<file path="src/rtl/btn_event_pkg.sv">
// rtl/btn_event_pkg.sv - shared types and constants for the button event controller
package btn_event_pkg;

  typedef enum logic [1:0] {
    EV_PRESS   = 2'd0,
    EV_LONG    = 2'd1,
    EV_REPEAT  = 2'd2,
    EV_RELEASE = 2'd3
  } event_kind_t;

  typedef enum logic [1:0] {
    IDLE        = 2'd0,
    HELD        = 2'd1,
    REPEAT_HOLD = 2'd2
  } btn_state_t;

  // clock cycles per ms = frequency / MS_DIVISOR
  localparam int unsigned MS_DIVISOR = 1000;

endpackage

</file>
<file path="src/rtl/button_hold_fsm.sv">
// rtl/button_hold_fsm.sv - per-button press/long/repeat/release event generator
module button_hold_fsm
  import btn_event_pkg::*;
#(
  parameter int unsigned LONG_MS   = 1000,
  parameter int unsigned REPEAT_MS = 200,
  parameter int unsigned CNT_W     = 10
) (
  input  logic clock,
  input  logic reset_n,
  input  logic button,
  input  logic tick,
  output logic ev_press,
  output logic ev_long,
  output logic ev_repeat,
  output logic ev_release
);

  btn_state_t       state;
  logic             prev_button;
  logic [CNT_W-1:0] hold_cnt;
  logic             long_hit;
  logic             repeat_hit;

  assign long_hit   = tick && (hold_cnt == CNT_W'(LONG_MS - 1));
  assign repeat_hit = tick && (hold_cnt == CNT_W'(REPEAT_MS - 1));

  // Strobes are combinational so the pending store captures them on the same edge
  // the FSM advances; release outranks a coincident threshold tick.
  always_comb begin
    ev_press   = (state == IDLE) && button && !prev_button;
    ev_release = (state != IDLE) && !button;
    ev_long    = (state == HELD) && button && long_hit;
    ev_repeat  = (state == REPEAT_HOLD) && button && repeat_hit;
  end

  // State, edge-detect history and hold counter.
  always_ff @(posedge clock or negedge reset_n) begin
    if (!reset_n) begin
      state       <= IDLE;
      prev_button <= 1'b0;
      hold_cnt    <= '0;
    end else begin
      prev_button <= button;
      case (state)
        IDLE: begin
          if (button && !prev_button) begin
            hold_cnt <= '0;
            state    <= HELD;
          end
        end
        HELD: begin
          if (!button) begin
            hold_cnt <= '0;
            state    <= IDLE;
          end else if (long_hit) begin
            hold_cnt <= '0;
            state    <= REPEAT_HOLD;
          end else if (tick) begin
            hold_cnt <= hold_cnt + 1'b1;
          end
        end
        REPEAT_HOLD: begin
          if (!button) begin
            hold_cnt <= '0;
            state    <= IDLE;
          end else if (repeat_hit) begin
            hold_cnt <= '0;
          end else if (tick) begin
            hold_cnt <= hold_cnt + 1'b1;
          end
        end
        default: begin
          hold_cnt <= '0;
          state    <= IDLE;
        end
      endcase
    end
  end

endmodule

</file>
<file path="src/rtl/button_event_ctrl.sv">
// rtl/button_event_ctrl.sv - button level activity to arbitrated valid/ready event stream
module button_event_ctrl
  import btn_event_pkg::*;
#(
  parameter int unsigned frequency      = 100000000,
  parameter int unsigned buttons_number = 5,
  parameter int unsigned long_ms        = 1000,
  parameter int unsigned repeat_ms      = 200,
  localparam int unsigned BTN_W = (buttons_number > 1) ? $clog2(buttons_number) : 1
) (
  input  logic                      clock,
  input  logic                      reset_n,
  input  logic [buttons_number-1:0] button,
  output logic                      event_valid,
  input  logic                      event_ready,
  output logic [BTN_W-1:0]          event_button,
  output logic [1:0]                event_kind,
  output logic                      overflow,
  input  logic                      overflow_clear
);

  localparam int unsigned TICK_DIV = frequency / MS_DIVISOR;
  localparam int unsigned PRE_W    = (TICK_DIV > 1) ? $clog2(TICK_DIV) : 1;
  localparam int unsigned HOLD_MAX = (long_ms > repeat_ms) ? long_ms : repeat_ms;
  localparam int unsigned CNT_W    = $clog2(HOLD_MAX + 1);

  logic [PRE_W-1:0]                presc;
  logic                            tick;
  logic [buttons_number-1:0][3:0]  set_bits;
  logic [buttons_number-1:0][3:0]  clr_bits;
  logic [buttons_number-1:0][3:0]  pending;
  logic [BTN_W-1:0]                rr_ptr;
  logic [BTN_W-1:0]                win_btn;
  logic [3:0]                      win_pend;
  logic [3:0]                      win_onehot;
  event_kind_t                     win_kind;
  logic                            win_found;
  logic                            grant;
  logic                            drop;

  assign tick = (presc == PRE_W'(TICK_DIV - 1));

  // 1 ms tick prescaler.
  always_ff @(posedge clock or negedge reset_n) begin
    if (!reset_n) presc <= '0;
    else if (tick) presc <= '0;
    else presc <= presc + 1'b1;
  end

  for (genvar g = 0; g < buttons_number; g++) begin : g_btn
    button_hold_fsm #(
      .LONG_MS  (long_ms),
      .REPEAT_MS(repeat_ms),
      .CNT_W    (CNT_W)
    ) u_fsm (
      .clock     (clock),
      .reset_n   (reset_n),
      .button    (button[g]),
      .tick      (tick),
      .ev_press  (set_bits[g][0]),
      .ev_long   (set_bits[g][1]),
      .ev_repeat (set_bits[g][2]),
      .ev_release(set_bits[g][3])
    );
  end

  // Round-robin button pick: lowest busy index at/after the pointer, else lowest below it;
  // within the button the lowest kind (chronological order) wins.
  always_comb begin
    logic             found_hi, found_lo;
    logic [BTN_W-1:0] hi_btn, lo_btn;
    logic [3:0]       hi_pend, lo_pend;
    found_hi = 1'b0;
    found_lo = 1'b0;
    hi_btn   = '0;
    lo_btn   = '0;
    hi_pend  = '0;
    lo_pend  = '0;
    for (int b = int'(buttons_number) - 1; b >= 0; b--) begin
      if (|pending[b]) begin
        if (BTN_W'(b) >= rr_ptr) begin
          found_hi = 1'b1;
          hi_btn   = BTN_W'(b);
          hi_pend  = pending[b];
        end else begin
          found_lo = 1'b1;
          lo_btn   = BTN_W'(b);
          lo_pend  = pending[b];
        end
      end
    end
    win_found  = found_hi || found_lo;
    win_btn    = found_hi ? hi_btn : lo_btn;
    win_pend   = found_hi ? hi_pend : lo_pend;
    win_onehot = win_pend & (~win_pend + 4'd1);
    if (win_pend[0])      win_kind = EV_PRESS;
    else if (win_pend[1]) win_kind = EV_LONG;
    else if (win_pend[2]) win_kind = EV_REPEAT;
    else                  win_kind = EV_RELEASE;
    grant = (!event_valid || event_ready) && win_found;
    for (int b = 0; b < int'(buttons_number); b++) begin
      clr_bits[b] = (grant && (BTN_W'(b) == win_btn)) ? win_onehot : 4'b0000;
    end
  end

  // A set of an already-pending bit loses the new event; a set racing its own grant survives.
  assign drop = |(set_bits & pending & ~clr_bits);

  // Pending store and sticky overflow; a drop outranks a coincident clear.
  always_ff @(posedge clock or negedge reset_n) begin
    if (!reset_n) begin
      pending  <= '0;
      overflow <= 1'b0;
    end else begin
      pending <= (pending & ~clr_bits) | set_bits;
      if (drop) overflow <= 1'b1;
      else if (overflow_clear) overflow <= 1'b0;
    end
  end

  // Event output register and round-robin pointer; outputs hold while stalled.
  always_ff @(posedge clock or negedge reset_n) begin
    if (!reset_n) begin
      event_valid  <= 1'b0;
      event_button <= '0;
      event_kind   <= EV_PRESS;
      rr_ptr       <= '0;
    end else if (grant) begin
      event_valid  <= 1'b1;
      event_button <= win_btn;
      event_kind   <= win_kind;
      rr_ptr       <= (win_btn == BTN_W'(buttons_number - 1)) ? '0 : win_btn + 1'b1;
    end else if (event_ready) begin
      event_valid <= 1'b0;
    end
  end

endmodule
</file>
<file path="config.mk">
export PLATFORM = ihp-sg13g2
export DESIGN_NAME = button_event_ctrl
export DESIGN_NICKNAME = d
export VERILOG_FILES = /design/src/rtl/btn_event_pkg.sv /design/src/rtl/button_hold_fsm.sv /design/src/rtl/button_event_ctrl.sv
export SDC_FILE = /design/constraint.sdc
export NUM_CORES = 1
export LEC_CHECK = 0
export ABC_CLOCK_PERIOD_IN_PS = 2350
export BUFFER_PORTS_ARGS = -buffer_cell sg13g2_buf_1
export CAP_MARGIN = 10
export CORE_ASPECT_RATIO = 1.25
export CORE_UTILIZATION = 43
export CTS_BUF_LIST = sg13g2_buf_4 sg13g2_buf_8 sg13g2_buf_16
export CTS_CLUSTER_DIAMETER = 40
export CTS_CLUSTER_SIZE = 8
export DETAILED_ROUTE_END_ITERATION = 10
export PLACE_DENSITY = 0.59
export SLEW_MARGIN = 20
export SYNTH_ARGS = -nofsm -noshare
export SYNTH_HDL_FRONTEND = slang
export SYNTH_SLANG_ARGS = --single-unit
</file>
<file path="constraint.sdc">
create_clock -name clock -period 2.35 [get_ports clock]
set_input_delay 0.47 -clock clock [delete_from_list [all_inputs] [get_ports clock]]
set_output_delay 0.47 -clock clock [all_outputs]
set_load 0.02 [all_outputs]
</file>
# --- Word-level counts from Yosys, hierarchy flattened ---
# Index checks and enable logic that the tools add are counted.
classes:
  n_eq_ne: 41
  magnitude_cmp: 5
  n_reduce_logical: 93
  addsub: 8
  bitwise_logic: 7
  muxes: 136
ops:
  columns: ["operator", "count"]
  rows:
  - ["$mux 10", 30]
  - ["$pmux 10 s3", 5]
  - ["$mux 4", 26]
  - ["$mux 3", 22]
  - ["$and 20x20->20", 3]
  - ["$logic_and 1x1->1", 56]
  - ["$add 10x1->10 const B", 5]
  - ["$eq 10x10->1 const B", 5]
  - ["$eq 10x8->1 const B", 5]
  - ["$mux 2", 22]
  - ["$pmux 2 s3", 5]
  - ["$mux 1", 25]
  - ["$ne 2x2->1 const B", 10]
  - ["$not 20->20", 1]
  - ["$or 20x20->20", 1]
  - ["$reduce_or 20->1", 1]
  - ["$reduce_or 4->1", 5]
  - ["$add 17x1->17 const B", 1]
  - ["$eq 17x17->1 const B", 1]
  - ["$mux 17", 1]
  - ["$ne 3x2->1 const B", 5]
  - ["$reduce_and 3->1", 5]
  - ["$reduce_bool 2->1", 7]
  - ["$logic_not 1->1", 11]
  - ["other kinds (16)", 32]
totals:
  output_inout_bits: 7
  ff_bits: 112
  word_cells: 316

# --- Longest topological paths before layout ---
# Gate-level depths: netlist of the first run.
logic_depth:
  depth_word: 20
  ltp_mapped: 15
  mapped_depth_nobuf: 10

# --- Cells and area by module ---
# Synthesis of the first run repeated with hierarchy kept, for this count alone.
unflattened:
  cells_unflattened: 770
  area_unflattened_um2: 11949.2
modules_own_cells:
  columns: ["module", "cells_each", "n_inst", "area_per_inst_um2", "seq_area_each_um2"]
  rows:
  - ["button_event_ctrl", 372, 1, 5544.4, 2302.5]
  - ["button_hold_fsm (g_btn[0].u_fsm ...)", 82, 4, 1293.7, 636.9]
  - ["button_hold_fsm (g_btn[4].u_fsm)", 70, 1, 1230.2, 636.9]

# --- Worst setup path before layout of the first run ---
# No wires, ideal clock.
synth_timing:
  path_type: "reg-to-reg"
  startpoint: "register pending[5] in the netlist's numbering"
  endpoint: "register overflow"
  required_ps: 2226
  period_less_slack_ps: 2019
  n_path_buf: 3
  path_stages_with_launch: 14
  arrival_time_ps: 1895
  path_slack_ps: 331
  path_cell_list: "dfrbpq_1 buf_8 or4_1 buf_4 a221oi_1 nand2_2 a221oi_1 and3_1 buf_2 a21oi_2 nand4_1 o21ai_1 or4_1 or4_1"
synth_via:
  elab_chain_len: 13
  elab_cells_between_ends: 49
synth_rtl:
  columns: ["item", "line_no", "rtl"]
  rows:
  - ["from (decl)", "button_event_ctrl.sv:31", "logic [buttons_number-1:0][3:0] pending;"]
  - ["from (signal assigned)", "button_event_ctrl.sv:115", "pending <= (pending & ~clr_bits) | set_bits;"]
  - ["$reduce_or 4->1 / $mux 4 (equally long branches)", "button_event_ctrl.sv:80, button_event_ctrl.sv:81", null]
  - ["$mux 4 / $mux 1 (equally long branches)", "button_event_ctrl.sv:80", "if (|pending[b]) begin"]
  - ["$mux 4 / $mux 1 (equally long branches)", "button_event_ctrl.sv:81", "if (BTN_W'(b) >= rr_ptr) begin"]
  - ["$mux 4 / $mux 1 (equally long branches)", "button_event_ctrl.sv:80", null]
  - ["$mux 4", "button_event_ctrl.sv:94", "win_pend = found_hi ? hi_pend : lo_pend;"]
  - ["$not 4->4", "button_event_ctrl.sv:95", "win_onehot = win_pend & (~win_pend + 4'd1);"]
  - ["$add 4x1->4", "button_event_ctrl.sv:95", null]
  - ["$and 4x4->4", "button_event_ctrl.sv:95", null]
  - ["$mux 4", "button_event_ctrl.sv:102", "clr_bits[b] = (grant && (BTN_W'(b) == win_btn)) ? win_onehot : 4'b0000;"]
  - ["$not 20->20", "button_event_ctrl.sv:107", "assign drop = |(set_bits & pending & ~clr_bits);"]
  - ["$and 20x20->20 *", "button_event_ctrl.sv:107", null]
  - ["$reduce_or 20->1 *", "button_event_ctrl.sv:107", null]
  - ["$mux 1 / $reduce_bool 2->1 (equally long branches)", null, null]
  - ["to (signal assigned)", "button_event_ctrl.sv:113", "overflow <= 1'b0;"]
  - ["to (signal assigned)", "button_event_ctrl.sv:116", "if (drop) overflow <= 1'b1;"]
  - ["to (signal assigned)", "button_event_ctrl.sv:117", "else if (overflow_clear) overflow <= 1'b0;"]
  - ["to (decl)", "button_event_ctrl.sv:18", "output logic overflow,"]
# Mark *: on every way between the ends. The rest lies on a longest branch, timed or not.
# A chain may end at the register's enable or synchronous reset.

# --- Final worst setup path of the first run ---
layout_timing:
  startpoint: "register pending[2] in the netlist's numbering"
  endpoint: "register overflow"
layout_via:
  elab_chain_len: 11
  elab_cells_between_ends: 37
layout_rtl:
  columns: ["item", "line_no"]
  rows:
  - ["$reduce_or 4->1 / $mux 4 (equally long branches)", "button_event_ctrl.sv:80, button_event_ctrl.sv:81"]
  - ["$mux 4 / $mux 1 (equally long branches)", "button_event_ctrl.sv:80"]
  - ["$mux 4", "button_event_ctrl.sv:94"]
  - ["$not 4->4", "button_event_ctrl.sv:95"]
  - ["$add 4x1->4", "button_event_ctrl.sv:95"]
  - ["$and 4x4->4", "button_event_ctrl.sv:95"]
  - ["$mux 4", "button_event_ctrl.sv:102"]
  - ["$not 20->20", "button_event_ctrl.sv:107"]
  - ["$and 20x20->20 *", "button_event_ctrl.sv:107"]
  - ["$reduce_or 20->1 *", "button_event_ctrl.sv:107"]
  - ["$mux 1 / $reduce_bool 2->1 (equally long branches)", null]
# Marks and branches as above.

==> impl_metrics.ini, run 1 <==
[status]
status = finished, violations left
violations = max-fanout violations

[place]
placed_cell_area_um2 = 12200
place.gp.congestion = 0.523
io_buffers = 15
dp.final_hpwl_um = 17800

[die]
initial_core_util_pct = 43.5
die_height_um = 222
fp.dieArea_um2 = 40900
rows = 49
die_w_um = 184
boundaryPins = 16
taps = 0
core-area_um2 = 27600

[routing]
top_layer_used = Metal5
drc = 0
route.metal4.wl_um = 1650
via_per_inst = 6.91
dr.pass1.iters = 4
metal2_length_um = 11900
via_count = 5934
wl_per_cell_um = 26.4
ant_nets = 0
drt_first_iter_violations = 529
routed_wl_um = 22700
metal3WireLength_um = 9100

[sta]
period_needed_ns = 2.28
tns_ns = 0
worst_pin_slew_ns = 0.379
period_share_pct = 96.9
setup_viol = 0
maxSlewHeadroom_pct = 84.9
slew_viol_final = 0
hold_violations = 0
max_freq_mhz = 439
whs_ns = 0.277
drv_fanout = 1
final.setup_skew_ns = 0.00888

[worst_setup_path]
crit_arrival_ns = 2.46
critPathCaptureType = flop
crit_path_max_fanout = 6
worst_setup_path_start_kind = flop
crit_required_ns = 2.53
worstSetupPathType = flop to flop

[synth]
yosys.cell_count.top_type = dfrbpq_1
synth_top_area_share_pct = 45.8
synthesis.nets = 796
yosysTopAreaCell = dfrbpq_1
yosysWarnings = 1
synth_commonest_cells = 112 x dfrbpq_1, 90 x nor2_1, 85 x o21ai_1
ys.flop_type = dfrbpq_1
synth_cell_types = 33
syn_inst = 787
synth_area_leaders = dfrbpq_1 46%, o21ai_1 6.4%, nor2_1 5.4%, nand2_1 4.5%, xnor2_1 3.8%
ys_ff_latch = 112
synth.cell_area_um2 = 12000
avgSynthCellArea_um2 = 15.2
ys_seq_area_share_pct = 45.8

[clock_network]
clkSinkCount = 112
cts_max_level = 4
cts_buffers = 17
clk_pin_slew_ns = 0.03
cts_buffer_depth = 2
clock_latency_ns = 0.30
root_buffer = buf_8
cts_tree = done

[power_and_ir_drop]
internal_power_mw = 4.27
p_leak_nw = 961
powerDensity_nw_per_um2 = 441
p_clk_share_pct = 26.9
swShare_pct = 25.8
p_sw_mw = 1.48
finalPower_mw = 5.75
ir_drop_mv = 9.83
seq_power_share_pct = 49.4
comb_power_share_pct = 23.7

[hold_path]
hp-class = flop to flop

[global_routing]
grt_pass1_wl_um = 35600
grt-ovfl-total = 0
grt_max_degree = 17
grt_use_total_pct = 7.50
grt_pass1_vias = 5696
antenna_found_initial = 0

[job]
cap_violations = 0

[final_layout]
areaGrowthSynthToFinish_pct = 8.81
layout.nets = 870
final-seq-area_um2 = 5490
multi_input_comb_area_um2 = 5880
fillers = 1660
design_area_um2 = 13000
antennaDiodeCount = 0
layout-drive-gt1-share_pct = 3.84
registers in the layout, summed over array words and instances (netlist names):
signal	flops
event_kind	2
rr_ptr	3
overflow	1
g_btn.u_fsm.prev_button	5
event_button	3
g_btn.u_fsm.hold_cnt	50
g_btn.u_fsm.state	10
pending	20
presc	17
event_valid	1
final cells by class:
class                           count  share of cell area, %
Multi-Input combinational cell    594                   45.1
Timing Repair Buffer              101                   5.69
Sequential cell                   112                   42.1
Clock buffer                       17                   5.74
Inverter                           35                   1.46
metal layers:
metal	up-vias	GRT usage [%]
Metal1	2956	-
Metal2	2714	19.3
Metal3	254	10.9
Metal4	10	0.848
Metal5	-	0
worst max-delay path, stage by stage (launching register included):
cell	delay, ns
dfrbpq_1	0.20
or4_1	0.31
a22oi_1	0.22
buf_1	0.12
buf_1	0.08
nand4_1	0.12
nand4_1	0.12
a21o_1	0.13
buf_1	0.15
o21ai_1	0.10
a221oi_1	0.15
o21ai_1	0.07
or4_1	0.21
or4_1	0.20
cells by family (layout without fill, tap and decap cells):
| group | Yosys count | count (layout) | synth area share [%] |
|---|---|---|---|
| compound gates | 160 | 160 | 13.2 |
| xor+xnor | 52 | 52 | 6.29 |
| buf+inv | 81 | 153 | 5.34 |
| flops | 112 | 112 | 45.8 |
| mux | 6 | 6 | 0.908 |
| simple gates | 376 | 376 | 28.5 |
metrics by stage:
step / std cells / setup slack [ns] / util (%)
final: 859 / 0.0717 / 47.3
after floorplan: 787 / 0.331 / -
after global routing: 859 / -0.0326 / 47.3
after CTS: 847 / 0.0396 / 47.0
after detailed placement: 830 / 0.0494 / 44.2
after global placement: 830 / 0.0627 / 44.2
power groups by stage:
stage / Combinational [mW] / Sequential (mW) / Clock (mW)
after floorplan: 0.880 / 2.86 / 0
after global placement: 1.27 / 2.86 / 0
after detailed placement: 1.25 / 2.86 / 0
after CTS: 1.25 / 2.84 / 1.58
after global routing: 1.48 / 2.86 / 1.65
final: 1.36 / 2.84 / 1.55
path summary, 6_finish.rpt:
check	start	end	slack, ns	cells past startpoint
max	pending[2]	overflow	0.07	13
min	presc[4]	presc[4]	0.28	1
max reg2reg	pending[2]	overflow	0.07	13
min reg2reg	presc[4]	presc[4]	0.28	1
max in group asynchronous	reset_n	event_kind[0]	1.30	3
min in group asynchronous	reset_n	presc[9]	0.50	1
placed cells by master (no fill, tap or decap):
master | synthesis | layout
o21ai_1 | 85 | 85
or2_1 | 8 | 8
and2_1 | 17 | 17
dfrbpq_1 | 112 | 112
nor4_2 | 4 | 5
nand3b_1 | 4 | 4
nand2b_1 | 20 | 20
nor2_1 | 90 | 90
buf_1 | 27 | 96
and3_1 | 8 | 8
xor2_1 | 21 | 21
nand2_2 | 3 | 4
mux2_1 | 6 | 6
xnor2_1 | 31 | 31
nand2_1 | 75 | 74
buf_16 | 0 | 16
or3_1 | 1 | 1
nand3_1 | 42 | 42
and4_1 | 12 | 12
nand4_1 | 26 | 26
buf_2 | 9 | 5
a21o_1 | 19 | 19
nor4_1 | 16 | 15
a22oi_1 | 10 | 10
a21oi_1 | 38 | 38
nor2b_1 | 25 | 25
nor3_2 | 1 | 1
or4_1 | 10 | 10
a221oi_1 | 7 | 7
a21oi_2 | 1 | 1
inv_1 | 35 | 35
buf_8 | 3 | 1
nor3_1 | 14 | 14
what timing repair did:
item / CTS / global route
hold endpoints to repair: 0 / 0
setup endpoints to repair: 0 / 4
hold buffers: 0 / 0
gates resized for setup: 0 / 4
setup buffers: 0 / 12
Power figures use the tool's default switching activity.
==> run 2, diff against run 1 <==
--- a/config.mk
+++ b/config.mk
@@ -14,6 +14,7 @@
 export CTS_CLUSTER_DIAMETER = 40
 export CTS_CLUSTER_SIZE = 8
 export DETAILED_ROUTE_END_ITERATION = 10
+export GPL_TIMING_DRIVEN = 0
 export PLACE_DENSITY = 0.59
 export SLEW_MARGIN = 20
 export SYNTH_ARGS = -nofsm -noshare
==> impl_metrics.ini, run 2 (synthesis gave the netlist of run 1 again) <==
[global_routing]
grt_use_total_pct = 8.06
grt-ovfl-total = 0
grt_max_degree = 17
grt_pass1_vias = 5922
grt_pass1_wl_um = 37800
antenna_found_initial = 0

[final_layout]
top_regs = g_btn.u_fsm.hold_cnt: 50 flops, pending: 20 flops, presc: 17 flops
design_area_um2 = 14000
layout.nets = 946
layout-drive-gt1-share_pct = 9.84
largest_reg_flops = 50
layoutNonFillerInstCount = 935
final_cell_mix = 140 x buf_1, 106 x dfrbpq_1, 87 x nor2_1
regMostFlops = g_btn.u_fsm.hold_cnt
areaGrowthSynthToFinish_pct = 16.9
antennaDiodeCount = 0
final_common_cell = buf_1
final_core_util_pct = 50.9

[routing]
routed_wl_um = 24400
ant_nets = 0
wl_per_cell_um = 26.1
via_count = 6222
drt_first_iter_violations = 387
drc = 0
via_per_inst = 6.65
dr.pass1.iters = 5

[sta]
hold_violations = 0
drv_fanout = 1
final.setup_skew_ns = 0.00591
setup_viol = 1
maxSlewHeadroom_pct = 85.1
setup_slack_ns = -0.0520
rsz0062_at_grt = true
period_share_pct = 102
tns_ns = -0.0520
slew_viol_final = 0
max_freq_mhz = 416
period_needed_ns = 2.40
worst_pin_slew_ns = 0.375

[hold_path]
hp-start = button[1]
holdPathEnd = g_btn[1].u_fsm.prev_button
hold_depth = 1
hp-class = input port to flop

[place]
place.gp.congestion = 0.446
io_buffers = 15
dp_cells = 841
placed_cell_area_um2 = 12400
dp.final_hpwl_um = 18000

[clock_network]
clock_latency_ns = 0.30
cts_max_level = 4
clk_pin_slew_ns = 0.03
cts_buffer_depth = 2
clkSinkCount = 112
cts_buffers = 17
cts_tree = done
root_buffer = buf_8

[die]
boundaryPins = 16
die_height_um = 222
core-area_um2 = 27600
fp.dieArea_um2 = 40900
die_w_um = 184
initial_core_util_pct = 43.5
taps = 0
rows = 49

[worst_setup_path]
worstPathCellList = or4_1 > buf_4 > buf_8 > a22oi_1 > buf_2 > buf_8 > nand4_1 > and4_1 > a221oi_1 > buf_2 > nand2_2 > nand4_1 > nand4_1 > or4_1 > or4_1
worstSetupPathType = flop to flop
critPathCaptureType = flop
worst_setup_path_start_kind = flop
r2r_start = pending[8]
max_stage_delay_ns = 0.25
r2r_slack_ns = -0.05
crit_buf_inv = 5
r2r_cells = 15
crit_required_ns = 2.53
r2r-end = overflow
cpLargestDelayFamily = simple AND/OR/NAND/NOR gates
crit_path_max_fanout = 8
crit_arrival_ns = 2.58
slowest_stage = or4_1

[status]
status = finished, violations left
violations = max-fanout violations, negative setup slack

[power_and_ir_drop]
ir_drop_mv = 16.2
powerDensity_nw_per_um2 = 440
finalPower_mw = 6.17
p_leak_nw = 918

[job]
cap_violations = 0
run 2: worst reg2reg max path, delay by kind of cell, from the launching register on:
family	cells	stage delay (ns)
buf+inv	5	0.51
flops	1	0.23
simple gates	8	1.24
compound gates	2	0.30
run 2: through the flow:
step                setup WS, ns  hold WS, ns
finish                   -0.0520        0.260
global route             -0.0858        0.227
CTS                      -0.0125        0.233
detailed placement        -0.547        0.270
global placement           -1.09        0.268
floorplan                  0.331        0.255
run 2: how the worst max path moves through the flow:
stage / startpoint / to / slack (ns) / cells after the start
after floorplan: pending[5] / overflow / 0.33 / 13
after global placement: reset_n / g_btn[1].u_fsm.hold_cnt[9] / -1.09 / 1
after detailed placement: pending[4] / overflow / -0.55 / 15
after CTS: pending[10] / overflow / -0.01 / 18
after global routing: pending[8] / overflow / -0.09 / 16
final: pending[8] / overflow / -0.05 / 15
run 2: where the power goes:
| group | total, mW | internal (mW) | switching (mW) |
|---|---|---|---|
| clock network | 1.55 | 1.02 | 0.535 |
| registers | 2.86 | 2.77 | 0.0919 |
| logic | 1.75 | 0.753 | 0.997 |
| total | 6.17 | 4.54 | 1.62 |
run 2: area by class of cell:
class	count	area, µm²
Fill cell	1600	13500
Inverter	35	192
Buffer	39	403
Clock buffer	17	749
Multi-Input combinational cell	594	5980
Timing Repair Buffer	138	1200
Sequential cell	112	5500
run 2: per-layer routing:
layer	GRT usage [%]	vias up	routed length, µm
Metal5	0	-	50
Metal1	-	3114	-
Metal2	21.4	2844	12800
Metal4	0.980	6	2020
Metal3	11.1	258	9550
run 2: what timing repair did:
action                                  CTS  global route
hold buffers                              0             0
pin swaps                                31            32
setup buffers                            54            36
gates resized for setup                  43            24
endpoints found under the setup margin   14             8
==> run 3, diff against run 2 <==
--- a/config.mk
+++ b/config.mk
@@ -9,6 +9,7 @@
 export BUFFER_PORTS_ARGS = -buffer_cell sg13g2_buf_1
 export CAP_MARGIN = 10
 export CORE_ASPECT_RATIO = 1.25
+export CORE_MARGIN = 24
 export CORE_UTILIZATION = 43
 export CTS_BUF_LIST = sg13g2_buf_4 sg13g2_buf_8 sg13g2_buf_16
 export CTS_CLUSTER_DIAMETER = 40
@@ -16,7 +17,7 @@
 export DETAILED_ROUTE_END_ITERATION = 10
 export GPL_TIMING_DRIVEN = 0
 export PLACE_DENSITY = 0.59
-export SLEW_MARGIN = 20
+export REMOVE_ABC_BUFFERS = 1
 export SYNTH_ARGS = -nofsm -noshare
 export SYNTH_HDL_FRONTEND = slang
 export SYNTH_SLANG_ARGS = --single-unit
==> impl_metrics.ini, run 3 (synthesis gave the netlist of run 1 again) <==
[global_routing]
antenna_found_initial = 0
grt_pass1_vias = 5668
grt_use_total_pct = 6.47
grt_pass1_wl_um = 35500
grt-ovfl-total = 0
grt_max_degree = 17

[sta]
hold_violations = 0
slew_viol_final = 0
final.setup_skew_ns = 0.00983
rsz0062_at_grt = true
max_freq_mhz = 424
setup_viol = 1
worst_pin_slew_ns = 0.422
period_needed_ns = 2.36
period_share_pct = 100
drv_fanout = 1
maxSlewHeadroom_pct = 83.2
whs_ns = 0.281
setup_slack_ns = -0.0105

[die]
die_w_um = 197
fp.dieArea_um2 = 46300
die_height_um = 235
boundaryPins = 16
initial_core_util_pct = 44.3
rows = 48
core-area_um2 = 27100
taps = 0

[clock_network]
clk_pin_slew_ns = 0.03
clock_latency_ns = 0.30
cts_buffers = 17
hold_buffers = 0
clkSinkCount = 112
cts_buffer_depth = 2
cts_tree = done
cts_max_level = 4
root_buffer = buf_8

[final_layout]
layout-drive-gt1-share_pct = 6.61
final_cell_mix = 108 x dfrbpq_1, 88 x nor2_1, 88 x buf_1
areaGrowthSynthToFinish_pct = 10.0
final-seq-area_um2 = 5490
layoutNonFillerInstCount = 862
largest_reg_flops = 50
regMostFlops = g_btn.u_fsm.hold_cnt
antennaDiodeCount = 0
multi_input_comb_area_um2 = 5920
final_common_cell = dfrbpq_1
top_regs = g_btn.u_fsm.hold_cnt: 50 flops, pending: 20 flops, presc: 17 flops
fillers = 1589
layout.nets = 873

[worst_setup_path]
r2r_cells = 13
startpoint = pending[14]
crit_required_ns = 2.52
critPathCaptureType = flop
r2r_start = pending[14]
worst_setup_path_start_kind = flop
crit_arrival_ns = 2.53
worstSetupPathType = flop to flop
crit_path_max_fanout = 6

[hold_path]
hold_depth = 1
hp-class = flop to flop
hp-start = presc[4]

[place]
dp.final_hpwl_um = 16800
dp_cells = 803
place.gp.congestion = 0.503
io_buffers = 15

[routing]
drt_first_iter_violations = 377
ant_nets = 0
dr.pass1.iters = 5
drc = 0
routed_wl_um = 22200
wl_per_cell_um = 25.8
via_count = 5777
via_per_inst = 6.70

[status]
status = finished, violations left
violations = max-fanout violations, negative setup slack

[power_and_ir_drop]
finalPower_mw = 5.84
powerDensity_nw_per_um2 = 443
ir_drop_mv = 8.31
p_leak_nw = 930

[job]
cap_violations = 0
-- run 3: changes by cell type in the layout (fill, tap and decap cells not counted), moves of 2 or more --
cell	before	now
buf_8	11	4
nand2_2	8	3
a21oi_1	34	36
buf_2	14	12
dfrbpq_2	6	4
buf_4	12	1
a21oi_2	5	3
and4_1	12	10
nand2_1	70	75
buf_1	140	88
dfrbpq_1	106	108
and4_2	0	2
-- run 3: power by group --
part           switching (mW)  total, mW  internal [mW]
Combinational           0.870       1.42          0.553
Sequential              0.105       2.87           2.77
Clock                   0.525       1.54           1.02
-- run 3: layout make-up --
cell class	instances	share of cell area, %
inverters	35	1.46
multi-input cells	594	44.9
flip-flops and latches	112	41.6
repair buffers	104	6.31
clock buffers	17	5.68
-- run 3: worst paths after layout --
path	end	slack, ns
setup / recovery	overflow	-0.01
hold / removal	presc[4]	0.28
setup reg to reg	overflow	-0.01
hold reg to reg	presc[4]	0.28
max in group asynchronous	g_btn[1].u_fsm.hold_cnt[8]	1.02
min in group asynchronous	pending[15]	0.71
-- run 3: repair_timing --
action | in CTS | in global routing
pin swaps | 10 | 21
setup buffers | 17 | 27
setup endpoints to repair | 7 | 5
resized for setup | 16 | 18
gates cloned | 0 | 0
-- run 3: metrics by stage --
| stage | TNS [ns] | setup slack (ns) | area, µm² | utilization, % |
|---|---|---|---|---|
| after global placement | -115.39 | -1.05 | 11700 | 43.0 |
| final | -0.0105 | -0.0105 | 13200 | 48.7 |
| after floorplan | 0 | 0.178 | 11500 | - |
| after CTS | 0 | 0.00443 | 12900 | 47.7 |
| after global routing | -0.108 | -0.108 | 13200 | 48.7 |
| after detailed placement | -0.608 | -0.481 | 12000 | 44.3 |
-- run 3: worst max-delay path, stage by stage, from the launching register on --
cell and delay (ns):
dfrbpq_1 0.22, or4_1 0.30, a22oi_1 0.18, buf_2 0.15, buf_1 0.10, nand4_1 0.14, and4_1 0.16, buf_1 0.08
nand2_1 0.05, nand2b_2 0.09, o21ai_1 0.17, nand4_1 0.16, or4_1 0.21, or4_1 0.23
-- run 3: routing by layer --
| metal | wire length, µm | track usage [%] |
|---|---|---|
| Metal2 | 11500 | 16.5 |
| Metal3 | 9430 | 9.88 |
| Metal4 | 1280 | 0.288 |
| Metal5 | 10 | 0 |
